===== src/rtl/cam_pkg.sv =====
// Shared definitions for the OV7670-style pixel transmitter and capture path.
//   - state encoding for the frame timing FSM
//   - RGB444 field layout and byte-packing helpers
//   - default OV7670 VGA timing constants
package cam_pkg;

  // Frame timing state encoding
  localparam int unsigned ST_W = 3;
  typedef logic [ST_W-1:0] cam_state_t;
  localparam cam_state_t ST_IDLE   = 3'd0;
  localparam cam_state_t ST_VSYNC  = 3'd1;
  localparam cam_state_t ST_VBP    = 3'd2;
  localparam cam_state_t ST_ACTIVE = 3'd3;
  localparam cam_state_t ST_VFP    = 3'd4;

  // RGB444 pixel layout {R,G,B}
  localparam int unsigned PIX_W  = 12;
  localparam int unsigned BYTE_W = 8;
  localparam int unsigned CH_W   = 4;

  typedef struct packed {
    logic [CH_W-1:0] r;
    logic [CH_W-1:0] g;
    logic [CH_W-1:0] b;
  } rgb444_t;

  // First byte on the bus carries red in the low nibble
  function automatic logic [BYTE_W-1:0] rgb_hi_byte(input rgb444_t p);
    return {4'h0, p.r};
  endfunction

  // Second byte carries green/blue
  function automatic logic [BYTE_W-1:0] rgb_lo_byte(input rgb444_t p);
    return {p.g, p.b};
  endfunction

  // Default VGA timing in byte clocks / lines
  localparam int unsigned DEF_H_ACTIVE    = 640;
  localparam int unsigned DEF_V_ACTIVE    = 480;
  localparam int unsigned DEF_H_BLANK     = 288;
  localparam int unsigned DEF_VSYNC_LINES = 3;
  localparam int unsigned DEF_VBP_LINES   = 17;
  localparam int unsigned DEF_VFP_LINES   = 10;

  // Counter width able to hold 0..n-1, never narrower than one bit
  function automatic int unsigned cnt_w(input int unsigned n);
    return (n <= 1) ? 1 : $clog2(n);
  endfunction

  function automatic int unsigned max_u(input int unsigned a, input int unsigned b);
    return (a > b) ? a : b;
  endfunction

endpackage


===== src/rtl/cam_pix_tx_timing.sv =====
// Frame timing generator for the OV7670-style bus.
// Ports:
//   clk_i, rst_ni  - byte clock, async active-low reset
//   start_i        - frame request, sampled in IDLE
//   state_nxt_o    - state of the slot driven on the next clock
//   act_nxt_o      - next slot is an HREF-high byte
//   phase_nxt_o    - byte phase of the next slot (0 = first byte of pixel)
//   frame_end_o    - current cycle is the last cycle of the frame
// Outputs describe the *next* slot so that a consumer can register its
// pins in step with the counters.
module cam_pix_tx_timing
  import cam_pkg::*;
#(
  parameter int unsigned H_ACTIVE    = DEF_H_ACTIVE,
  parameter int unsigned V_ACTIVE    = DEF_V_ACTIVE,
  parameter int unsigned H_BLANK     = DEF_H_BLANK,
  parameter int unsigned VSYNC_LINES = DEF_VSYNC_LINES,
  parameter int unsigned VBP_LINES   = DEF_VBP_LINES,
  parameter int unsigned VFP_LINES   = DEF_VFP_LINES
) (
  input  logic       clk_i,
  input  logic       rst_ni,
  input  logic       start_i,
  output cam_state_t state_nxt_o,
  output logic       act_nxt_o,
  output logic       phase_nxt_o,
  output logic       frame_end_o
);

  localparam int unsigned LINE_LEN  = 2 * H_ACTIVE + H_BLANK;
  localparam int unsigned ACT_BYTES = 2 * H_ACTIVE;
  localparam int unsigned MAX_LINES =
    max_u(max_u(V_ACTIVE, VSYNC_LINES), max_u(VBP_LINES, VFP_LINES));
  localparam int unsigned BCW = cnt_w(LINE_LEN);
  localparam int unsigned LCW = cnt_w(MAX_LINES);

  cam_state_t     state_q, state_d;
  logic [BCW-1:0] byte_q, byte_d;
  logic [LCW-1:0] line_q, line_d;
  logic           line_end;
  logic           last_line;

  // State and counter registers
  always_ff @(posedge clk_i or negedge rst_ni) begin
    if (!rst_ni) begin
      state_q <= ST_IDLE;
      byte_q  <= '0;
      line_q  <= '0;
    end else begin
      state_q <= state_d;
      byte_q  <= byte_d;
      line_q  <= line_d;
    end
  end

  // Next state / counter advance
  always_comb begin
    state_d   = state_q;
    byte_d    = '0;
    line_d    = line_q;
    line_end  = (byte_q == BCW'(LINE_LEN - 1));
    last_line = 1'b0;

    case (state_q)
      ST_VSYNC:  last_line = (line_q == LCW'(VSYNC_LINES - 1));
      ST_VBP:    last_line = (line_q == LCW'(VBP_LINES - 1));
      ST_ACTIVE: last_line = (line_q == LCW'(V_ACTIVE - 1));
      ST_VFP:    last_line = (line_q == LCW'(VFP_LINES - 1));
      default:   last_line = 1'b0;
    endcase

    if (state_q == ST_IDLE) begin
      line_d = '0;
      if (start_i) begin
        state_d = ST_VSYNC;
      end
    end else begin
      byte_d = line_end ? '0 : byte_q + BCW'(1);
      if (line_end) begin
        if (last_line) begin
          line_d = '0;
          case (state_q)
            ST_VSYNC:  state_d = ST_VBP;
            ST_VBP:    state_d = ST_ACTIVE;
            ST_ACTIVE: state_d = ST_VFP;
            // After VFP spend one cycle in IDLE (frame_done cycle);
            // i_start is sampled there, so a held start restarts at once.
            default:   state_d = ST_IDLE;
          endcase
        end else begin
          line_d = line_q + LCW'(1);
        end
      end
    end
  end

  // Strobes for the datapath
  always_comb begin
    state_nxt_o = state_d;
    act_nxt_o   = (state_d == ST_ACTIVE) &&
                  ({1'b0, byte_d} < (BCW + 1)'(ACT_BYTES));
    phase_nxt_o = byte_d[0];
    frame_end_o = (state_q == ST_VFP) && line_end && last_line;
  end

endmodule


===== src/rtl/cam_pix_tx.sv =====
// OV7670-style parallel pixel transmitter (camera emulator).
// Takes RGB444 pixels over valid/ready and sends two bytes per pixel with
// VSYNC/HREF framing.
// Ports:
//   i_clk, i_rstn   - byte clock, async active-low reset
//   i_start         - frame request level
//   i_data_valid    - pixel on i_data valid
//   o_data_ready    - combinational; high in the cycle before each first byte
//   i_data          - pixel {R,G,B}
//   o_pix_byte      - camera byte, zero while HREF low
//   o_vsync, o_href - frame/line framing
//   o_frame_done    - one-cycle pulse after the last VFP cycle
//   o_underrun      - one-cycle pulse with the first byte of an empty slot
module cam_pix_tx
  import cam_pkg::*;
#(
  parameter int unsigned H_ACTIVE    = DEF_H_ACTIVE,
  parameter int unsigned V_ACTIVE    = DEF_V_ACTIVE,
  parameter int unsigned H_BLANK     = DEF_H_BLANK,
  parameter int unsigned VSYNC_LINES = DEF_VSYNC_LINES,
  parameter int unsigned VBP_LINES   = DEF_VBP_LINES,
  parameter int unsigned VFP_LINES   = DEF_VFP_LINES
) (
  input  logic              i_clk,
  input  logic              i_rstn,
  input  logic              i_start,
  input  logic              i_data_valid,
  output logic              o_data_ready,
  input  logic [PIX_W-1:0]  i_data,
  output logic [BYTE_W-1:0] o_pix_byte,
  output logic              o_vsync,
  output logic              o_href,
  output logic              o_frame_done,
  output logic              o_underrun
);

  cam_state_t state_nxt;
  logic       act_nxt;
  logic       phase_nxt;
  logic       frame_end;
  logic       fetch_c;
  rgb444_t    pix_in;

  logic              vsync_q, vsync_d;
  logic              href_q, href_d;
  logic              done_q, done_d;
  logic              underrun_q, underrun_d;
  logic [BYTE_W-1:0] pix_byte_q, pix_byte_d;
  logic [BYTE_W-1:0] pix_lo_q, pix_lo_d;

  cam_pix_tx_timing #(
    .H_ACTIVE    (H_ACTIVE),
    .V_ACTIVE    (V_ACTIVE),
    .H_BLANK     (H_BLANK),
    .VSYNC_LINES (VSYNC_LINES),
    .VBP_LINES   (VBP_LINES),
    .VFP_LINES   (VFP_LINES)
  ) u_timing (
    .clk_i       (i_clk),
    .rst_ni      (i_rstn),
    .start_i     (i_start),
    .state_nxt_o (state_nxt),
    .act_nxt_o   (act_nxt),
    .phase_nxt_o (phase_nxt),
    .frame_end_o (frame_end)
  );

  // Fetch cycle: the next slot is the first byte of a pixel
  assign fetch_c      = act_nxt && !phase_nxt;
  assign o_data_ready = fetch_c;

  // Next-slot pin values; an empty fetch sends a black pixel
  always_comb begin
    vsync_d    = (state_nxt == ST_VSYNC);
    href_d     = act_nxt;
    done_d     = frame_end;
    underrun_d = fetch_c && !i_data_valid;
    pix_byte_d = '0;
    pix_lo_d   = pix_lo_q;
    pix_in     = i_data_valid ? rgb444_t'(i_data) : '0;

    if (fetch_c) begin
      pix_byte_d = rgb_hi_byte(pix_in);
      pix_lo_d   = rgb_lo_byte(pix_in);
    end else if (act_nxt) begin
      pix_byte_d = pix_lo_q;
    end
  end

  // Output registers
  always_ff @(posedge i_clk or negedge i_rstn) begin
    if (!i_rstn) begin
      vsync_q    <= 1'b0;
      href_q     <= 1'b0;
      done_q     <= 1'b0;
      underrun_q <= 1'b0;
      pix_byte_q <= '0;
      pix_lo_q   <= '0;
    end else begin
      vsync_q    <= vsync_d;
      href_q     <= href_d;
      done_q     <= done_d;
      underrun_q <= underrun_d;
      pix_byte_q <= pix_byte_d;
      pix_lo_q   <= pix_lo_d;
    end
  end

  assign o_vsync      = vsync_q;
  assign o_href       = href_q;
  assign o_frame_done = done_q;
  assign o_underrun   = underrun_q;
  assign o_pix_byte   = pix_byte_q;

endmodule


===== config.mk =====
export PLATFORM = asap7
export DESIGN_NAME = cam_pix_tx
export DESIGN_NICKNAME = d
export VERILOG_FILES = /design/src/rtl/cam_pkg.sv /design/src/rtl/cam_pix_tx_timing.sv /design/src/rtl/cam_pix_tx.sv
export SDC_FILE = /design/constraint.sdc
export NUM_CORES = 1
export LEC_CHECK = 0
export ABC_AREA = 1
export ABC_CLOCK_PERIOD_IN_PS = 380
export BUFFER_PORTS_ARGS = -buffer_cell BUFx2_ASAP7_75t_R
export CAP_MARGIN = 20
export CELL_PAD_IN_SITES_DETAIL_PLACEMENT = 2
export CELL_PAD_IN_SITES_GLOBAL_PLACEMENT = 2
export CORE_ASPECT_RATIO = 0.75
export CORE_MARGIN = 2
export CORE_UTILIZATION = 41
export CORNER = BC
export CTS_CLUSTER_DIAMETER = 10
export DETAILED_ROUTE_END_ITERATION = 7
export PLACE_DENSITY = 0.94
export SLEW_MARGIN = 20
export SYNTH_ARGS = -nofsm -noshare
export SYNTH_HDL_FRONTEND = slang
export SYNTH_SLANG_ARGS = --single-unit

===== constraint.sdc =====
# times in ps, capacitances in fF
create_clock -name i_clk -period 380 [get_ports i_clk]
set_input_delay 114 -clock i_clk [delete_from_list [all_inputs] [get_ports i_clk]]
set_output_delay 114 -clock i_clk [all_outputs]
set_load 0.5 [all_outputs]

== After elaboration in Yosys (flattened, before gate mapping) ==
Index checks and enable logic that the tools add are counted.

* Bits in latches: 0
* Bits in registers: 43
* Memories kept: 0
* RAM bits: 0
* ROM bits: 0

* Equal/unequal tests: 11
* Shift operators: 0
* Mux-type cells: 14
* $mul: 0
* Magnitude comparators: 1
* Reductions and logical operators: 9
* Divide/modulo/power cells: 0
* Bitwise operators: 0
* Add/sub/neg operators: 2

{| class="wikitable"
|+ Operator list
! operator !! count
|-
| $mux 9 || 3
|-
| $mux 11 || 2
|-
| $mux 8 || 2
|-
| $mux 12 || 1
|-
| $mux 3 || 4
|-
| $add 11x1->11 const B || 1
|-
| $eq 11x11->1 const B || 1
|-
| $lt 11x11->1 const B || 1
|-
| $add 9x1->9 const B || 1
|-
| $eq 3x2->1 const B || 3
|-
| $eq 9x2->1 const B || 1
|-
| $eq 9x4->1 const B || 1
|-
| $eq 9x5->1 const B || 1
|-
| $eq 9x9->1 const B || 1
|-
| $pmux 3 s3 || 1
|-
| $eq 3x1->1 const B || 2
|-
| $logic_and 1x1->1 || 5
|-
| $pmux 1 s4 || 1
|-
| $eq 3x3->1 const B || 1
|-
| $logic_not 3->1 || 1
|-
| $logic_not 1->1 || 2
|-
| $reduce_bool 2->1 || 1
|}

== Longest topological paths before layout ==
* Depth in word-level cells: 9
* Mapped depth: 15

== Cells and area by module ==
Synthesis repeated with hierarchy kept, for this count alone.

* Cells, all modules: 279
* Area total of the unflattened synthesis: 38.943 sq um

{| class="wikitable"
|+ By module, submodules not included
! module !! cells each !! times used !! area each (sq um)
|-
| cam_pix_tx_timing || 183 || 1 || 25.121
|-
| cam_pix_tx || 96 || 1 || 13.822
|}

== Worst setup path before layout ==
Ideal clock, no wire load.

* Path type: flip-flop to output port
* From: register u_timing.byte_q[2]
* To: output o_data_ready
* Required time: 266.0 ps
* Arrival time: 232.6 ps
* Buffers on the path: 0
* Path slack: 33.4 ps
* Stages on the path, launching flop included: 12
* Cells stage by stage: DFFASRHQNx1 -> NOR2x2 -> NAND2x2 -> NOR2x1 -> NAND2x1 -> NOR2x2 -> NAND3x2 -> NOR2x1 -> NOR2x1 -> NOR2x1 -> NAND3x2 -> NOR2x1

* Longest elaborated chain between the ends: 6
* Elaborated cells between the ends (all ways): 11
* Those cells by class: add/sub (1); order compare (1); eq/ne (2); mux (4); reduce/logical (3)

{| class="wikitable"
|+ RTL lines
! what !! RTL line !! source
|-
| from (decl) || cam_pix_tx_timing.sv:38 || <nowiki>logic [BCW-1:0] byte_q, byte_d;</nowiki>
|-
| from (signal assigned) || cam_pix_tx_timing.sv:51 || <nowiki>byte_q <= byte_d;</nowiki>
|-
| $add 11x1->11 or $eq 11x11->1 (tied branches) || cam_pix_tx_timing.sv:78, cam_pix_tx_timing.sv:61 ||
|-
| $mux 11 or $mux 3 (tied branches) || cam_pix_tx_timing.sv:78, cam_pix_tx_timing.sv:79 ||
|-
| $mux 11 or $mux 3 (tied branches) || cam_pix_tx_timing.sv:72 || <nowiki>if (state_q == ST_IDLE) begin</nowiki>
|-
| $lt 11x11->1 or $eq 3x2->1 (tied branches) || cam_pix_tx_timing.sv:101, cam_pix_tx_timing.sv:100 ||
|-
| $logic_and 1x1->1 || cam_pix_tx_timing.sv:100 || <nowiki>act_nxt_o = (state_d == ST_ACTIVE) &&</nowiki>
|-
| $logic_and 1x1->1 (*) || cam_pix_tx.sv:69 || <nowiki>assign fetch_c = act_nxt && !phase_nxt;</nowiki>
|-
| to (decl) || cam_pix_tx.sv:28 || <nowiki>output logic o_data_ready,</nowiki>
|}

Every way passes the cells marked *; elsewhere a longest branch is shown, timed or not.

== Worst setup path after layout ==
* From: register u_timing.state_q[1]
* To: output o_data_ready

* Longest elaborated chain between the ends: 8
* Elaborated cells between the ends (all ways): 17
* Those cells by class: order compare (1); eq/ne (5); mux (7); reduce/logical (4)

{| class="wikitable"
|+ RTL lines
! what !! RTL line !! source
|-
| from (decl) || cam_pix_tx_timing.sv:37 || <nowiki>cam_state_t state_q, state_d;</nowiki>
|-
| from (signal assigned) || cam_pix_tx_timing.sv:50 || <nowiki>state_q <= state_d;</nowiki>
|-
| $eq 3x3->1, or another cell as far along || cam_pix_tx_timing.sv:64 || <nowiki>case (state_q)</nowiki>
|-
| $pmux 1 s4 or $pmux 3 s3 (tied branches) || cam_pix_tx_timing.sv:64, cam_pix_tx_timing.sv:82 ||
|-
| $mux 3 || cam_pix_tx_timing.sv:80 || <nowiki>if (last_line) begin</nowiki>
|-
| $mux 3 || cam_pix_tx_timing.sv:79 || <nowiki>if (line_end) begin</nowiki>
|-
| $mux 3 || cam_pix_tx_timing.sv:72 ||
|-
| $eq 3x2->1 || cam_pix_tx_timing.sv:100 ||
|-
| $logic_and 1x1->1 || cam_pix_tx_timing.sv:100 ||
|-
| $logic_and 1x1->1 (*) || cam_pix_tx.sv:69 ||
|}

Marks and branches as above.

==> results.env <==
MAXSLEWHEADROOM=0.5203
PIN_COUNT=29
PLACE.DETAILED.HPWL_MICRONS=739.1
YOSYS.AREA_SHARE.ADDER=0
DRTITER0DRC=58
CORE_AREA_SQ_UM=103.1
PORT_BUFFERS=28
CRIT_FAMILY='simple AND/OR/NAND/NOR gates'
CELLPOWERDENSITY_nW_PER_UM2=4393
CRITICAL_PATH_SOURCE_TYPE='register'
SYNTH_FF_TYPE='DFFASRHQNx1'
SYNTH-COMPOUND-AREA-SHARE=0.1221
P_R_AREA_GROWTH_VS_SYN_PCT=17.58
DIE_H_MICRONS=12.99
POSTLAYOUTCELLAREA_SQ_UM=51.96
TOTALWIRELENGTH_MICRONS=1022
LAYOUT_SETUP_WS_PS=-21.64
GP_ROUTABILITY_CONGESTION=0.5402
POST_SYNTH_INSTANCE_AREA_SQ_UM=44.19
ROUTED-VIA-COUNT=2886
GRT.TOTAL_USAGE=0.06204
FINALSETUPTNS_PS=-21.64
PATH_COMMON_CELL='NOR2x1'
CLOCK_EDGE_TRANSITION_AT_THE_REGISTERS_ON_THE_REPORTED_SETUP_AND_HOLD_PATHS_PS=18
GR-TOTAL-OVERFLOW=0
ENDPOINT_KIND='output port'
SYNTH_CELL_TYPE_COUNT=30
MAX_CAP_VIOLATIONS=0
POST_LAYOUT_MINIMUM_CYCLE_TIME_PS=401.6
CRIT_PATH_MAX_INCR_DELAY_PS=48
PERIOD_SHARE=1.057
SYNTH_SIMPLE_GATE_AREA_FRAC=0.4108
POWER_SWITCHING_SHARE=0.2915
CHIPWIDTH_MICRONS=15.99
SYNTHMOSTINSTANTIATEDCELL='INVx1'
POST_SYNTH_XOR_AREA_FRACTION=0.01122
NUM_ROWS=32
HOLD_PATH.CLASS='reg -> reg'
CTSHTREEMAXLEVEL=2
UTILIZATION=0.5040
RSZ0062_AT_GRT='yes'
DIE_AREA_SQ_UM=207.7
SYN-MEAN-INSTANCE-AREA_SQ_UM=0.1403
P_SEQ_FRAC=0.429
TRITONCTS='built'
SYNTH.CELLS.MOST_FREQUENT='INVx1 (52), DFFASRHQNx1 (43), NAND2x1 (34)'
CRIT_CHAIN='BUFx6f -> NAND2x2 -> NOR2x2 -> NOR2x2 -> NAND2x2 -> INVx2 -> NOR2x2 -> NAND3x2 -> NOR2x1 -> NOR2x1 -> NOR2x1 -> NAND3x2 -> NOR2x1 -> BUFx3'
COMBPWRFRAC=0.071
SETUP_VIOL=1
CTS-ROOT-TO-SINK-BUFFERS=2
INSERTEDDIODECOUNT=0
TIMING.CRITICAL_PATH.ARRIVAL_PS=288
POWER_SWITCHING_uW=66.54
INITIAL_CORE_UTIL=0.4286
POST_DP_CELL_AREA_SQ_UM=49.44
GRT_PASS1_WL_MICRONS=1631
RUN_STATUS='finished, violations left'
FINAL-MAX-SLEW-VIOLATION-COUNT=0
NETLIST.TOP_CELL.BY_AREA='DFFASRHQNx1'
N_FILL_CELL=684
VDD.IR_DROP.WORST_V=0.001643
NUMBER_OF_CLOCK_BUFFERS_INSERTED_BY_TRITONCTS=5
FIRST_GLOBAL_VIAS=2930
FMAXACHIEVABLE_MHz=2490
YOSYS_REGISTER_BITS=43
CRITPATHSLOWESTCELL='DFFASRHQNx1'
DRC=0
TIMING.CRITICAL_PATH.FANOUT_MAX=5
WORST-SETUP-PATH-TYPE='reg -> out'
SETUP_SKEW_PS=2.278
MAXIMUM_NUMBER_OF_PINS_ON_ONE_NET_BEFORE_GLOBAL_ROUTE_REPAIR=44
FAILED_CHECKS='negative setup slack'
SYNTH_SEQUENTIAL_AREA_RATIO=0.3689
CLOCK_SINKS=43
WORST_PIN_SLEW_PS=153.5
SYNTH_COMB_AREA_LEADER='simple AND/OR/NAND/NOR gates'
ANTENNA_LEFT=0
INSERTION_DELAY_PS=43
CLKPWRFRAC=0.500
SYNTHCELLS=315
CRIT_BUF_INV=3
ASYNC_RESET_FF_FRAC=1.000
CLOCK-ROOT-BUFFER='BUFx4'
POST_ROUTE_CELLS_DRIVE_ABOVE_1_SHARE=0.3194
DRT_FIRST_PASS_ITERS=3
VIAS_PER_CELL=6.127
FINAL_HOLD_VIOL_COUNT=0
WORST-ENDPOINT-REQUIRED_PS=266
TOTAL_LEAKAGE_POWER_uW=0.03059
YOSYSWARNINGCOUNT=1
DETAIL_ROUTE.WL_PER_CELL_MICRONS=2.170
YOSYS_TOP_CELL_AREA_SHARE=0.3689
DESIGN_INTERNAL_POWER_uW=161.7
SYNTH_TOP_CELLS_BY_AREA='DFFASRHQNx1 (37%), NAND2x1 (6.7%), NAND3x1 (5.8%), OAI21x1 (5.5%), INVx1 (5.1%)'
FINISH.NET_COUNT=422
path summary, 6_finish.rpt:
path                                      from                  to  slack (ps)  cells past startpoint
hold / removal                     pix_lo_q[0]         pix_lo_q[0]          47                      3
hold reg to reg                    pix_lo_q[0]         pix_lo_q[0]          47                      3
min in group asynchronous               i_rstn  u_timing.byte_q[1]          92                      1
setup reg to reg           u_timing.state_q[1]       o_pix_byte[4]          63                     14
setup / recovery           u_timing.state_q[1]        o_data_ready         -22                     14
max in group asynchronous               i_rstn       o_pix_byte[5]         251                      1
stage by stage:
| step | setup slack, ps | instances | hold WS (ps) | total power, uW |
|---|---|---|---|---|
| detailed placement | 19.13 | 447 | 47.47 | 116.7 |
| global route | -36.43 | 471 | 48.56 | 236.0 |
| CTS | -18.14 | 466 | 47.68 | 230.0 |
| finish | -21.64 | 471 | 47.33 | 228.3 |
| floorplan | 33.43 | 357 | 44.19 | 109.6 |
| global placement | 27.29 | 447 | 45.61 | 116.5 |
repair_timing:
item / CTS / global route
endpoints found under the setup margin: 1 / 1
resized for setup: 9 / 1
pin swaps: 4 / 3
hold buffers: 0 / 0
setup buffers: 9 / 5
gates cloned: 2 / 0
final cells by class:
| cell class | instances | area (sq um) | share of cell area |
|---|---|---|---|
| inverters | 56 | 2.566 | 0.04938 |
| flip-flops and latches | 43 | 16.30 | 0.3137 |
| repair buffers | 52 | 4.316 | 0.08305 |
| well taps | 64 | 1.866 | 0.03591 |
| tie cells | 43 | 1.881 | 0.03620 |
| multi-input cells | 205 | 24.10 | 0.4638 |
| clock buffers | 8 | 0.9331 | 0.01796 |
routing by layer:
metal / vias up / wire, microns / global-route usage
M6: 0 / 0 / 0
M7: - / 0 / 0
M3: 101 / 532 / 0.1353
M1: 1111 / - / -
M2: 1649 / 413 / 0.1342
M4: 25 / 50 / 0.01319
M5: 0 / 26 / 0.01617
power groups by stage:
stage                     Combinational, uW  Clock [uW]  Sequential (uW)
after global routing                   17.2         121             97.7
after global placement                 15.6           0              101
final                                  16.2         114             97.9
after CTS                              15.8         116             97.9
after detailed placement               15.8           0              101
after floorplan                        8.70           0              101
state kept, by name (all words and copies together), names as in the netlist:
register,count
u_timing.byte_q,11
o_frame_done,1
o_underrun,1
o_href,1
u_timing.line_q,9
u_timing.state_q,3
o_pix_byte,8
o_vsync,1
pix_lo_q,8
layout by cell type, fill, tap and decap left out, types with 5 or more instances in the layout:
cell / Yosys / layout
NAND2x2: 12 / 13
BUFx4: 0 / 5
OA21x2: 6 / 6
NAND3x1: 16 / 16
NOR2x1: 26 / 26
AOI21x1: 14 / 14
NAND2x1: 34 / 33
AND2x2: 15 / 15
OAI21x1: 21 / 21
AND3x1: 14 / 14
DFFASRHQNx1: 43 / 43
INVx1: 52 / 51
AND3x4: 5 / 5
AO21x1: 8 / 8
TIEHIx1: 1 / 43
BUFx2: 6 / 29
BUFx3: 0 / 21
NOR2x2: 12 / 12
worst reg2reg max path, stage delays in order, from the launching register on:
cell and delay [ps]:
DFFASRHQNx1 48, BUFx6f 21, NAND2x2 17, NOR2x2 14, NOR2x2 15, NAND2x2 10, INVx2 9, NOR2x2 11
NAND3x2 19, BUFx3 23, NAND2x1 14, NAND2x2 15, NAND2x2 10, NOR3x2 37, AND3x4 41
kinds of logic after synthesis:
| logic type | Yosys count |
|---|---|
| other | 1 |
| AOI/OAI and AO/OA | 49 |
| xor gates and xnor gates | 3 |
| and+or+nand+nor | 153 |
| DFF | 43 |
| buffers and inverters | 66 |
Power figures use the tool's default switching activity.
